--- src/rtl/serial_adder_pkg.sv ---
// Shared definitions for the bit-serial adder: FSM state encoding and the
// legal operand-width range.
package serial_adder_pkg;

    typedef enum logic [1:0] {
        S_IDLE = 2'd0,
        S_ADD  = 2'd1,
        S_DONE = 2'd2
    } state_t;

    localparam int WIDTH_MIN = 2;
    localparam int WIDTH_MAX = 32;

    function automatic bit width_ok(input int w);
        return (w >= WIDTH_MIN) && (w <= WIDTH_MAX);
    endfunction

endpackage

--- src/rtl/fa_bit_cell.sv ---
// One-bit full adder built from two half adders.
// Latency: combinational. Backpressure: none.
// The two partial carries can never both be set.
module fa_bit_cell (
    input  logic a,
    input  logic b,
    input  logic cin,
    output logic sum,
    output logic cout
);

    logic h1_sum;
    logic h1_carry;
    logic h2_carry;

    assign h1_sum   = a ^ b;
    assign h1_carry = a & b;
    assign sum      = h1_sum ^ cin;
    assign h2_carry = h1_sum & cin;
    assign cout     = h1_carry | h2_carry;

endmodule

--- src/rtl/serial_adder.sv ---
// Bit-serial WIDTH-bit adder: one full-adder cell plus a carry flop, LSB first.
// Latency: WIDTH+1 cycles from accepted start to done; one result per WIDTH+2 cycles.
// Backpressure: start is only sampled in IDLE; requests while busy are dropped.
module serial_adder
    import serial_adder_pkg::*;
#(
    parameter int WIDTH = 8
) (
    input  logic             clk,
    input  logic             rst_n,
    input  logic             start,
    input  logic [WIDTH-1:0] a_in,
    input  logic [WIDTH-1:0] b_in,
    input  logic             carry_in,
    output logic             busy,
    output logic             done,
    output logic [WIDTH-1:0] sum_out,
    output logic             carry_out
);

    localparam int CNT_W = $clog2(WIDTH);

    if (!width_ok(WIDTH)) begin : g_width_check
        $error("serial_adder: WIDTH out of range");
    end

    state_t           state;
    state_t           state_nxt;
    logic [WIDTH-1:0] a_sh;
    logic [WIDTH-1:0] b_sh;
    logic [WIDTH-1:0] s_sh;
    logic [WIDTH-1:0] s_next;
    logic [CNT_W-1:0] cnt;
    logic             c;
    logic             s;
    logic             co;
    logic             last;

    fa_bit_cell u_fa (
        .a    (a_sh[0]),
        .b    (b_sh[0]),
        .cin  (c),
        .sum  (s),
        .cout (co)
    );

    assign last   = (cnt == CNT_W'(WIDTH - 1));
    // New sum bit enters at the MSB; after WIDTH shifts bit 0 sits at the LSB.
    assign s_next = WIDTH'({s, s_sh} >> 1);

    always_ff @(posedge clk or negedge rst_n) begin
        if (!rst_n) begin
            state <= S_IDLE;
        end else begin
            state <= state_nxt;
        end
    end

    always_comb begin
        state_nxt = state;
        case (state)
            S_IDLE:  if (start) state_nxt = S_ADD;
            S_ADD:   if (last)  state_nxt = S_DONE;
            S_DONE:  state_nxt = S_IDLE;
            default: state_nxt = S_IDLE;
        endcase
    end

    always_ff @(posedge clk or negedge rst_n) begin
        if (!rst_n) begin
            a_sh      <= '0;
            b_sh      <= '0;
            s_sh      <= '0;
            c         <= 1'b0;
            cnt       <= '0;
            sum_out   <= '0;
            carry_out <= 1'b0;
        end else begin
            case (state)
                S_IDLE: begin
                    if (start) begin
                        a_sh <= a_in;
                        b_sh <= b_in;
                        c    <= carry_in;
                        cnt  <= '0;
                        s_sh <= '0;
                    end
                end
                S_ADD: begin
                    c <= co;
                    if (last) begin
                        sum_out   <= s_next;
                        carry_out <= co;
                    end else begin
                        s_sh <= s_next;
                        a_sh <= a_sh >> 1;
                        b_sh <= b_sh >> 1;
                        cnt  <= cnt + CNT_W'(1);
                    end
                end
                default: ;
            endcase
        end
    end

    assign busy = (state != S_IDLE);
    assign done = (state == S_DONE);

endmodule
--- config.mk ---
export PLATFORM = asap7
export DESIGN_NAME = serial_adder
export DESIGN_NICKNAME = d
export VERILOG_FILES = /design/src/rtl/serial_adder_pkg.sv /design/src/rtl/fa_bit_cell.sv /design/src/rtl/serial_adder.sv
export SDC_FILE = /design/constraint.sdc
export NUM_CORES = 1
export LEC_CHECK = 0
export BUFFER_PORTS_ARGS = -buffer_cell BUFx2_ASAP7_75t_R
export CAP_MARGIN = 20
export CORE_MARGIN = 0.5
export CORE_UTILIZATION = 50
export CORNER = TC
export DETAILED_ROUTE_END_ITERATION = 12
export MAX_ROUTING_LAYER = M5
export PLACE_DENSITY = 0.75
export SYNTH_ARGS = -nofsm -noshare
export SYNTH_HDL_FRONTEND = slang
export SYNTH_HIERARCHICAL = 1
export SYNTH_MINIMUM_KEEP_SIZE = 0
export SYNTH_SLANG_ARGS = --single-unit
export TNS_END_PERCENT = 100
--- constraint.sdc ---
# times in ps, capacitances in fF
create_clock -name clk -period 225 [get_ports clk]
set_input_delay 11.25 -clock clk [delete_from_list [all_inputs] [get_ports clk]]
set_output_delay 11.25 -clock clk [all_outputs]
set_load 1 [all_outputs]
[Yosys cells after proc, flatten, opt, wreduce, memory -nomap -nowiden]
Cells that the tools add are included.
Word-level totals
  flip-flop bits (word level): 39
  input port bits: 20
  logic and storage cells: 44
Cells by class
  add/sub/neg operators: 1
  equality and inequality tests: 6
  mux-type cells: 17
  bitwise operators: 5
  reductions and logical operators: 7
Operators with widths (number)
  two-way mux 8 bit: 6
  case mux 8 bit (2 select lines): 3
  two-way mux 3 bit: 2
  inequality test 2 bit (second input constant): 3
  case mux 3 bit (2 select lines): 1
  AND reduction 2 bit: 3
  two-way mux 2 bit: 2
  case mux 2 bit (2 select lines): 1
  nonzero test 2 bit: 2
  adder 3 x 1 -> 3 bit (second input constant): 1
  == test 3 bit (second input constant): 1
  AND reduction 3 bit: 1
  AND 1 bit: 2
  == test 2 x 1 -> 1 bit (second input constant): 1
  == test 2 bit (second input constant): 1
  zero test 2 bit: 1
  case mux 1 bit (2 select lines): 1
  XOR 1 bit: 2
  two-way mux 1 bit: 1
  OR 1 bit: 1

[Longest topological paths before layout]
Gate-level depths: netlist (run 1).
  depth in word-level cells: 4
  depth in mapped cells: 6
  mapped depth without buffers: 5

[By module]
Netlist (run 1), hierarchy kept.
By module, submodules not included
  serial_adder: instances 1, cells each 176, area each 26.944 um^2, seq. area each 14.405 um^2
  fa_bit_cell: instances 1, cells each 3, area each 0.350 um^2, seq. area each 0.000 um^2

[Least setup slack after synthesis (run 1)]
Ideal clock, no wire load.
  kind: reg-to-reg
  start: reg state[1]
  end: reg a_sh[4]
  setup time: 23.5 ps
  arrival time: 210.4 ps
  setup slack: -8.9 ps
  stages on the path, launching flop included: 7
  path buffers: 1
  clock period less this slack: 233.9 ps
  cell sequence: DFFASRHQNx1 > INVx3 > AO221x2 > INVx4 > BUFx12f > OA211x2 > AOI21x1
On the way
  longest elaborated chain between the ends: 3
Ends and longest elaborated chain
  start: declaration: line serial_adder.sv:27  | state_t state;
  start signal: assignment: line serial_adder.sv:55  | state <= state_nxt;
  == test 2 x 1 -> 1 bit or zero test 2 bit (tied branches): line serial_adder.sv:79  | case (state)
  inequality test 2 bit (no source line) or nonzero test 2 bit (tied branches)
  AND reduction 3 bit (no source line)
  end signal: assignment: line serial_adder.sv:82  | a_sh <= a_in;
  end signal: assignment: line serial_adder.sv:96  | a_sh <= a_sh >> 1;
  end: declaration: line serial_adder.sv:29  | logic [WIDTH-1:0] a_sh;
Several ways; a longest one is shown, not always the timed one.
A chain may end at the register's enable or synchronous reset.

[Worst setup path after layout (run 1)]
  start: reg state[0]
  end: reg cnt[1]
On the way
  longest elaborated chain between the ends: 3
Ends and longest elaborated chain
  == test 2 x 1 -> 1 bit or zero test 2 bit (tied branches): line serial_adder.sv:79
  inequality test 2 bit (no source line) or nonzero test 2 bit (tied branches)
  AND reduction 3 bit (no source line)
  end signal: assignment: line serial_adder.sv:98  | cnt <= cnt + CNT_W'(1);
  end: declaration: line serial_adder.sv:33  | logic [CNT_W-1:0] cnt;
Several ways; a longest one is shown, not always the timed one.

==> results of run 1 <==
## power groups by stage
stage	clock [W]	sequential (W)	combinational, W
5_1_grt	0.000109	0.000422	0.000740
3_3_place_gp	0	0.000427	0.000650
2_1_floorplan	0	0.000419	0.000559
3_5_place_dp	0	0.000428	0.000658
4_1_cts	0.000103	0.000415	0.000702
6_report	0.000101	0.000416	0.000706
## layout make-up
type / instances / share of cell area
repair buffers: 75 / 0.176
flip-flops and latches: 38 / 0.390
clock inverters: 3 / 0.00671
inverters: 40 / 0.0533
clock buffers: 5 / 0.00986
multi-input cells: 91 / 0.277
well taps: 54 / 0.0426
tie cells: 38 / 0.0450
## cells in the final DEF, fill, tap and decap left out, drive strengths merged, types with 2 or more instances in the layout
cell       count
BUF           80
AOI21         20
OA211         14
AO21           7
AND3           2
OR3           16
AO32           3
INV           43
NOR2           2
DFFASRHQN     38
OR2            3
OA21           5
OAI22          6
AND2           9
TIEHI         38
## sequential cells by signal (all words and copies together) (netlist names)
name	count
a_sh	8
carry_out	1
cnt	3
sum_out	8
b_sh	8
c	1
s_sh	7
state	2
## final timing paths
kind	to	slack (ps)	cells after the start
max reg2reg	cnt[1]	-13	6
max in group asynchronous	cnt[1]	127	5
min reg2reg	a_sh[2]	55	1
min in group asynchronous	cnt[0]	5	4
max	cnt[1]	-13	6
min	c	4	4
## worst reg2reg max path, stage delays in order (launching register included)
cell,delay [ps]
DFFASRHQNx1_ASAP7_75t_R,74
BUFx6f_ASAP7_75t_R,27
NOR2x2_ASAP7_75t_R,9
AO221x2_ASAP7_75t_R,36
BUFx6f_ASAP7_75t_R,32
AO21x1_ASAP7_75t_R,24
AO21x1_ASAP7_75t_R,19
## stage by stage
stage | util | area, um^2 | setup TNS (ps)
finish | 0.690 | 37.0 | -236
global route | 0.690 | 37.0 | -458
CTS | 0.688 | 36.8 | -198
detailed placement | 0.627 | 33.6 | -19.8
global placement | 0.627 | 33.6 | -10.1
floorplan | - | 29.3 | -121
## per-layer routing
metal,vias to the layer above,GRT usage,wire (um),share of wire
M1,770,-,-,-
M2,1056,0.222,179,0.38
M3,113,0.186,247,0.52
M4,18,0.0265,35,0.073
M5,0,0.0340,16,0.034
M6,0,-,0,0
M7,-,-,0,0
## cell families after synthesis
kind of cell | after synthesis
AOI/OAI and AO/OA | 57
buffers and inverters | 49
DFF | 38
and+or+nand+nor | 33
adders and majority gates | 1
other | 1
## repair_timing
item                       in CTS  in global routing
setup buffers                   4                  0
setup endpoints to repair      29                 36
pin swaps                       1                  0
hold endpoints to repair       54                  0
hold buffers                   24                  0
gates resized for setup         8                  3
gates cloned                    1                  0
==> implementation parameters, run 1 <==
Parameter                              Value

Outcome
  Status    finished, violations left
  Violated checks    setup timing

Synthesis
  FF+latch count, synth    38
  Top FF cell, synth    DFFASRHQNx1_ASAP7_75t_R
  Most frequent cell after synthesis    DFFASRHQNx1_ASAP7_75t_R
  Yosys top cell area share    0.528
  XOR/XNOR share of the synthesized area    0
  Mapped Cells    179
  Adder-Cell Fraction of Synth Area    0.00748
  Synthesized area per cell    approximately 0.15 um^2
  Commonest cells post-synth    DFFASRHQNx1_ASAP7_75t_R, INVx1_ASAP7_75t_R, AOI21x1_ASAP7_75t_R
  Syn. warnings    33
  Ranking of synthesized cells by area    DFFASRHQNx1_ASAP7_75t_R, AOI21x1_ASAP7_75t_R, OA211x2_ASAP7_75t_R
  Async set-or-reset flop fraction in the synthesized netlist    1.00
  Simple-gate share of the synthesized area    0.108
  Post-synthesis compound-gate area fraction    0.242
  Cell variety after synth    28
  Dominant combinational cell family by area after synthesis    compound AO/OA/AOI/OAI gates
  Library cell with the largest summed area after synthesis    DFFASRHQNx1_ASAP7_75t_R
  Sequential area share after synthesis    0.528
  Combined area of all synthesized cells    between 20 and 30 um^2

Clock tree
  Max Buffers Root-to-Sink    2
  CTS tree    built
  Buffer cell driving the clock tree root    BUFx2_ASAP7_75t_R
  Inserted Clock Buffers    5
  Clock tree sinks    38
  Clk pin slew, worst setup/hold paths    a little under 40 ps
  Latest clock arrival within the worst-skew pair    roughly 54 ps
  CTS H-Tree Depth    2

Final layout
  Number of standard cells in the layout, taps in and fillers out    about 340
  Area Growth Syn to Fin    35.4%
  Fin nets    310
  # diodes    0
  Storage element area    between 10 and 15 um^2
  Multi-input gate area    around 10 um^2
  Fraction of layout instances using a drive strength above 1    0.424
  # fillers    293

Worst setup path
  FF-to-FF Start    state[0]
  Critical Path Start Type    flop
  Top Family by Delay on Critical Path    compound AO/OA/AOI/OAI gates
  Master of the slowest instance on the critical path    DFFASRHQNx1_ASAP7_75t_R
  Worst setup path start    state[0]
  Largest fanout on the critical path    19
  Series of cell instances along the critical path    BUFx6f > NOR2x2 > AO221x2 > BUFx6f > AO21x1 > AO21x1
  Data arrival time of the worst path    275 ps
  Element type at the critical path end    flop
  CP peak stage delay    ~74 ps
  Crit path buffers/inverters    2
  Required @ worst endpoint    approximately 260 ps
  Crit path kind    reg2reg

Routing
  Total DRC errors in the routed layout    0
  Routed vias    ~2k
  Total wire length after detailed routing    477 um
  Routed length per placed instance    about 1.4 um
  Number of nets with antenna violations after detailed routing    0
  Number of DRC markers in iteration 0    41
  First-pass detailed-route iteration total    4
  Post-DR vias/cell    between 5 and 6

Hold path
  Hold WC Path Type    in2reg
  Min-delay src    carry_in

STA
  Maximum operating frequency    around 4.2 GHz
  Final Cycle Share    1.06
  Post-route worst setup slack    -12.7 ps
  Crit path time final    about 240 ps
  Post-route clock skew    between 4 and 5 ps
  Max Transition Viols Final    0
  Unrepaired setup endpoints after global routing    true
  Worst-margin pin slew    approximately 90 ps
  Max-Slew Margin vs Limit    0.718
  Hold Violations, Final    0
  Hold slack final    4.10 ps
  Final number of setup-violating endpoints    30

Run
  Number of maximum-capacitance constraint violations    0

Floorplan
  Site row count    27
  Die width    around 8.4 um
  Die H    ~8.4 um
  Top-level port count    31
  Starting Density    0.510
  Std-Cell Core Area    between 50 and 60 um^2
  Area of the die    a little over 70 um^2

Place
  DP HPWL    between 300 and 400 um
  Quantity of I/O buffers inserted on ports    30
  Number of placed instances with taps included    307
  RD Place Congestion    0.541
  Pre-CTS setup slack    -3.99 ps

Global routing
  Total global-route track usage    0.123
  Via count of the first global-routing pass    about 1.9k
  Global-route wire length before repair    816 um
  Largest net degree at the start of global routing    22
  Aggregate global routing overflow    0

Power
  Worst voltage drop across the vdd grid    9.42 mV
  Gate power share    0.578
  Cell internal pwr    approximately 0.00075 W
  Seq pwr share    0.340
  LEAKAGE    25.4 nW
  P_sw    between 0.0004 and 0.0005 W
  Part of the power in the clock network    0.082
  Share of total power consumed by net switching    0.388
  Total power after layout    ~0.0012 W
  Power density over the cells    33,100 nW/um^2
Power figures use the tool's default switching activity.
==> run 2, diff against run 1 <==
- ABC_AREA: not set -> 1
- PLACE_DENSITY: 0.75 -> 0.72
- clock period: 225 -> 290 ps (I/O delays scaled with it)
==> run 2 against run 1 <==
The run now ends clean. Non-clock buffer count decreased by 13. Die area increased by 16%. Cell area increased by 8.2%. Global-route usage decreased by 1.6 points. Critical endpoint is now b_sh[5]. Highest routed layer unchanged.
==> implementation parameters, run 2 <==
Parameter                              Value

Synthesis
  Simple-gate share of the synthesized area    0.263
  Syn. warnings    33
  Mapped Cells    ~220
  Post-synthesis compound-gate area fraction    0.194
  Sequential area share after synthesis    0.444
  Async set-or-reset flop fraction in the synthesized netlist    1.00
  Synthesized area per cell    ~0.15 um^2
  Combined area of all synthesized cells    32.4 um^2
  Commonest cells post-synth    OAI21x1_ASAP7_75t_R, NAND2x1_ASAP7_75t_R, DFFASRHQNx1_ASAP7_75t_R
  Adder-Cell Fraction of Synth Area    0.00630
  XOR/XNOR share of the synthesized area    0
  Top FF cell, synth    DFFASRHQNx1_ASAP7_75t_R
  FF+latch count, synth    38
  Yosys top cell area share    0.444
  Cell variety after synth    20
  Dominant combinational cell family by area after synthesis    simple AND/OR/NAND/NOR gates
  Ranking of synthesized cells by area    DFFASRHQNx1_ASAP7_75t_R, OAI21x1_ASAP7_75t_R, NAND2x1_ASAP7_75t_R
  Most frequent cell after synthesis    OAI21x1_ASAP7_75t_R
  Library cell with the largest summed area after synthesis    DFFASRHQNx1_ASAP7_75t_R

STA
  Max-Slew Margin vs Limit    0.473
  Final Cycle Share    0.948
  Unrepaired setup endpoints after global routing    false
  Max Transition Viols Final    0
  Setup TNS    0 ps
  Post-route clock skew    ~5 ps
  Crit path time final    275 ps
  Final number of setup-violating endpoints    0
  Hold Violations, Final    0
  Hold slack final    slightly below 0.8 ps
  Worst-margin pin slew    roughly 170 ps
  Maximum operating frequency    between 3 and 4 GHz

Floorplan
  Die H    about 9.1 um
  Std-Cell Core Area    around 63 um^2
  Starting Density    0.518
  Site row count    29
  Area of the die    a little over 80 um^2
  Die width    approximately 9.1 um
  Top-level port count    31

Final layout
  Fraction of layout instances using a drive strength above 1    0.305
  Area Growth Syn to Fin    23.3%
  Top flop regs    a_sh (8), b_sh (8), sum_out (8)
  # diodes    0
  # fillers    about 360
  Commonest non-fill, non-tap cell in the layout    BUFx2_ASAP7_75t_R
  Commonest non-fill, non-tap cells in the layout    BUFx2_ASAP7_75t_R, OAI21x1_ASAP7_75t_R, NAND2x1_ASAP7_75t_R, DFFASRHQNx1_ASAP7_75t_R, TIEHIx1_ASAP7_75t_R
  Fin nets    about 340

Clock tree
  Clock tree sinks    38
  Resized Gates After CTS    0
  CTS tree    built
  CTS H-Tree Depth    2
  Clk pin slew, worst setup/hold paths    34 ps
  Buffer cell driving the clock tree root    BUFx2_ASAP7_75t_R
  Latest clock arrival within the worst-skew pair    52 ps
  Inserted Clock Buffers    5
  Max Buffers Root-to-Sink    2

Global routing
  Largest net degree at the start of global routing    39
  Aggregate global routing overflow    0
  Total global-route track usage    0.108
  Global-route wire length before repair    about 840 um
  Via count of the first global-routing pass    around 2k

Routing
  First-pass detailed-route iteration total    2
  Number of DRC markers in iteration 0    21
  Total DRC errors in the routed layout    0
  Routed vias    2,043
  Routed length per placed instance    roughly 1.3 um
  Number of nets with antenna violations after detailed routing    0
  Post-DR vias/cell    ~5.5
  Total wire length after detailed routing    ~470 um

Worst setup path
  End of the worst register-to-register path    b_sh[5]
  CP peak stage delay    84 ps
  Cell repeated most along the worst path    NAND2x2_ASAP7_75t_R
  Required @ worst endpoint    324 ps
  Crit path kind    reg2reg
  Series of cell instances along the critical path    NOR2x2 > NAND2x2 > OAI21x1 > NAND2x1 > NAND2x2
  Critical Path Start Type    flop
  R2R depth    5
  Worst R2R Setup Slack    15 ps
  Largest fanout on the critical path    15
  Data arrival time of the worst path    ~300 ps
  FF-to-FF Start    cnt[1]
  Master of the slowest instance on the critical path    DFFASRHQNx1_ASAP7_75t_R
  Element type at the critical path end    flop

Run
  Number of maximum-capacitance constraint violations    0

Hold path
  Min-delay src    start
  Hold WC Path Type    in2reg
  Number of cells on the worst hold path    4
  Terminating pin of the worst hold path    cnt[2]

Place
  DP HPWL    roughly 340 um
  Quantity of I/O buffers inserted on ports    30
  RD Place Congestion    between 0.5 and 0.6

Power
  Worst voltage drop across the vdd grid    approximately 6.7 mV
  Power density over the cells    roughly 23,000 nW/um^2
  Total power after layout    0.000908 W
  LEAKAGE    about 26 nW

Outcome
  Status    finished clean
-- run 2: power by group --
part	total (W)	internal (W)	switching, W
clock network	0.0000794	0.0000306	0.0000488
registers	0.000287	0.000235	0.0000518
logic	0.000542	0.000200	0.000342
total	0.000908	0.000465	0.000443
-- run 2: kinds of logic (layout without fill, tap and decap cells) --
group                      count (synthesis)  after routing
and+or+nand+nor                           76             76
AOI/OAI and AO/OA                         54             54
buffers and inverters                     49            108
DFF                                       38             38
adders and majority gates                  1              1
other                                      1             38
-- run 2: timing repair --
item / CTS / global route
setup buffers: 0 / 0
hold buffers: 22 / 0
endpoints found under the hold margin: 55 / 0
-- run 2: per-stage QoR --
stage | util | area, um^2 | std cells | worst slack [ps]
global route | 0.639 | 40.0 | 373 | 5.08
finish | 0.639 | 40.0 | 373 | 14.9
floorplan | - | 34.0 | 256 | 19.5
CTS | 0.639 | 40.0 | 373 | 15.0
detailed placement | 0.603 | 37.8 | 344 | 15.9
global placement | 0.603 | 37.8 | 344 | 23.5
-- run 2: worst max path at each step --
| stage | start | endpoint | slack, ps | cells past startpoint |
|---|---|---|---|---|
| global route | cnt[1] | a_sh[1] | 5 | 5 |
| floorplan | state[1] | a_sh[0] | 20 | 7 |
| CTS | cnt[1] | a_sh[0] | 15 | 5 |
| finish | cnt[1] | b_sh[5] | 15 | 5 |
| detailed placement | cnt[1] | a_sh[6] | 16 | 5 |
| global placement | cnt[1] | a_sh[6] | 24 | 5 |
-- run 2: worst max-delay path, delay by kind of cell, from the launching register on --
family          cells  cell delay (ps)
simple gates        4               91
flops               1               84
compound gates      1               78
-- run 2: layout make-up --
class / instances / area (um^2) / area share
clock buffer: 6 / 0.539 / 0.0135
clock inverter: 1 / 0.0729 / 0.00182
inverter: 39 / 1.81 / 0.0452
multi-input combinational: 131 / 15.0 / 0.376
sequential: 38 / 14.4 / 0.360
tap: 58 / 1.69 / 0.0423
tie: 38 / 1.66 / 0.0416
timing repair buffer: 62 / 4.78 / 0.120
-- run 2: per-layer routing --
metal	part of all wire	global-route usage	vias up	routed length, um
M1	-	-	820	-
M2	0.38	0.186	1116	180
M3	0.51	0.171	82	240
M4	0.074	0.0218	25	35
M5	0.032	0.0270	0	15
M6	0	-	0	0
M7	0	-	-	0
==> run 3, diff against run 2 <==
- CORE_ASPECT_RATIO: not set -> 0.75
- CORE_MARGIN: 0.5 -> not set
==> run 3 against run 2 <==
The flow now finishes with violations (hold timing). Clock power barely moved. Worst hold slack got worse by 3.2 ps. Register-to-register slack about the same. Combinational power is essentially flat. Clock skew rose by 0.18 ps. Critical endpoint is now a_sh[0]. Largest power group unchanged. Highest routed layer unchanged.
==> implementation parameters, run 3 (same netlist as run 2, synthesis figures left out) <==
Parameter                              Value

Place
  Post-Place Cell Area    approximately 38 um^2
  RD Place Congestion    roughly 0.54
  DP HPWL    374 um
  Quantity of I/O buffers inserted on ports    30
  Number of placed instances with taps included    337

Clock tree
  Inserted Clock Buffers    5
  Latest clock arrival within the worst-skew pair    approximately 55 ps
  Max Buffers Root-to-Sink    2
  Number of buffers inserted to repair setup after CTS    0
  Clock tree sinks    38
  CTS H-Tree Depth    2
  Clk pin slew, worst setup/hold paths    between 30 and 40 ps
  CTS tree    built
  Buffer cell driving the clock tree root    BUFx2_ASAP7_75t_R
  Resized Gates After CTS    0

Worst setup path
  Data arrival time of the worst path    between 300 and 400 ps
  Largest fanout on the critical path    15
  Top Family by Delay on Critical Path    simple AND/OR/NAND/NOR gates
  CP peak stage delay    ~87 ps
  Crit path buffers/inverters    0
  Cell repeated most along the worst path    NAND2x2_ASAP7_75t_R
  Crit path kind    reg2reg
  Element type at the critical path end    flop
  Required @ worst endpoint    around 330 ps
  Critical Path Start Type    flop
  Master of the slowest instance on the critical path    DFFASRHQNx1_ASAP7_75t_R
  Series of cell instances along the critical path    NOR2x2 > NAND2x2 > OAI21x1 > NAND2x1 > NAND2x2

Final layout
  Fin nets    between 300 and 400
  Fraction of layout instances using a drive strength above 1    0.311
  Multi-input gate area    roughly 15 um^2
  Storage element area    ~14 um^2
  Commonest non-fill, non-tap cells in the layout    BUFx2_ASAP7_75t_R, OAI21x1_ASAP7_75t_R, NAND2x1_ASAP7_75t_R, DFFASRHQNx1_ASAP7_75t_R, TIEHIx1_ASAP7_75t_R
  Number of standard cells in the layout, taps in and fillers out    368
  Area Growth Syn to Fin    22.9%
  Post-route cell area    39.8 um^2
  # diodes    0
  Top flop regs    a_sh (8), b_sh (8), sum_out (8)
  Utilization after layout    0.639
  Commonest non-fill, non-tap cell in the layout    BUFx2_ASAP7_75t_R
  # fillers    346

Floorplan
  Die H    8.97 um
  Top-level port count    31
  Std-Cell Core Area    between 60 and 70 um^2
  Starting Density    0.520
  Site row count    25
  Area of the die    slightly above 100 um^2
  Die width    around 11 um

Power
  Share of total power consumed by net switching    0.497
  Cell internal pwr    between 0.0004 and 0.0005 W
  Seq pwr share    0.319
  LEAKAGE    between 20 and 30 nW
  Power density over the cells    between 20,000 and 25,000 nW/um^2
  Gate power share    0.594
  P_sw    between 0.0004 and 0.0005 W
  Worst voltage drop across the vdd grid    between 9 and 10 mV
  Part of the power in the clock network    0.087

Routing
  First-pass detailed-route iteration total    4
  Number of DRC markers in iteration 0    38
  Total DRC errors in the routed layout    0
  Number of nets with antenna violations after detailed routing    0
  Routed length per placed instance    about 1.4 um
  Post-DR vias/cell    approximately 5.5
  Routed vias    a little over 2k
  Total wire length after detailed routing    around 510 um

STA
  Hold slack final    -2.45 ps
  Hold Violations, Final    2
  Setup TNS    0 ps
  Worst-margin pin slew    178 ps
  Post-route clock skew    5.20 ps
  Final number of setup-violating endpoints    0
  Unrepaired setup endpoints after global routing    false
  Max-Slew Margin vs Limit    0.444
  Max Transition Viols Final    0
  Crit path time final    276 ps
  Maximum operating frequency    roughly 3.6 GHz
  Final Cycle Share    0.953

Hold path
  Hold WC Path Type    in2async

Global routing
  Total global-route track usage    0.0900
  Via count of the first global-routing pass    between 2k and 2.5k
  Global-route wire length before repair    a little under 900 um
  Largest net degree at the start of global routing    39
  Aggregate global routing overflow    0

Run
  Number of maximum-capacitance constraint violations    0

Outcome
  Violated checks    hold timing
  Status    finished, violations left
run 3: cell type report:
| type | count | share of cell area |
|---|---|---|
| Clock inverter | 3 | 0.00622 |
| Clock buffer | 5 | 0.00915 |
| Timing Repair Buffer | 64 | 0.123 |
| Inverter | 39 | 0.0454 |
| Multi-Input combinational cell | 131 | 0.377 |
| Tie cell | 38 | 0.0417 |
| Tap cell | 50 | 0.0366 |
| Sequential cell | 38 | 0.362 |
run 3: per-layer routing:
metal  up-vias  share of wire  global-route usage  wire length, um
M2        1121           0.39               0.153              201
M4          26          0.061              0.0215               31
M1         825              -                   -                -
M7           -              0                   -                0
M6           0              0                   -                0
M3          70           0.50               0.140              257
M5           0          0.037              0.0241               19
run 3: worst paths after layout:
kind,startpoint,cells after the start,end,slack (ps)
setup / recovery,cnt[1],5,a_sh[0],14
hold / removal,rst_n,2,sum_out[6],-2
setup reg to reg,cnt[1],5,a_sh[0],14
hold reg to reg,sum_out[6],1,sum_out[6],54
max in group asynchronous,rst_n,2,a_sh[7],250
min in group clk,a_in[6],6,a_sh[6],5
run 3: worst register-to-register path, delay by kind of cell, from the launching register on:
family,cells,stage delay (ps)
compound gates,1,77
flops,1,86
simple gates,4,95
run 3: power groups by stage:
stage	clock, W	sequential, W	combinational (W)
after global placement	0	0.000294	0.000532
after floorplan	0	0.000286	0.000481
after CTS	0.0000806	0.000291	0.000545
after detailed placement	0	0.000296	0.000536
after global routing	0.0000847	0.000294	0.000568
final	0.0000793	0.000290	0.000540
run 3: per-stage QoR:
stage	worst slack, ps	hold slack (ps)	power (W)
after global placement	23.2	39.8	0.000826
after detailed placement	18.5	41.2	0.000832
final	13.6	-2.45	0.000909
after CTS	11.8	3.26	0.000916
after floorplan	19.5	-6.66	0.000767
after global routing	1.61	2.65	0.000947
run 3: timing repair:
item | 4_1_cts | 5_1_grt
endpoints found under the hold margin | 56 | 0
hold buffers | 23 | 0
setup endpoints to repair | 0 | 0
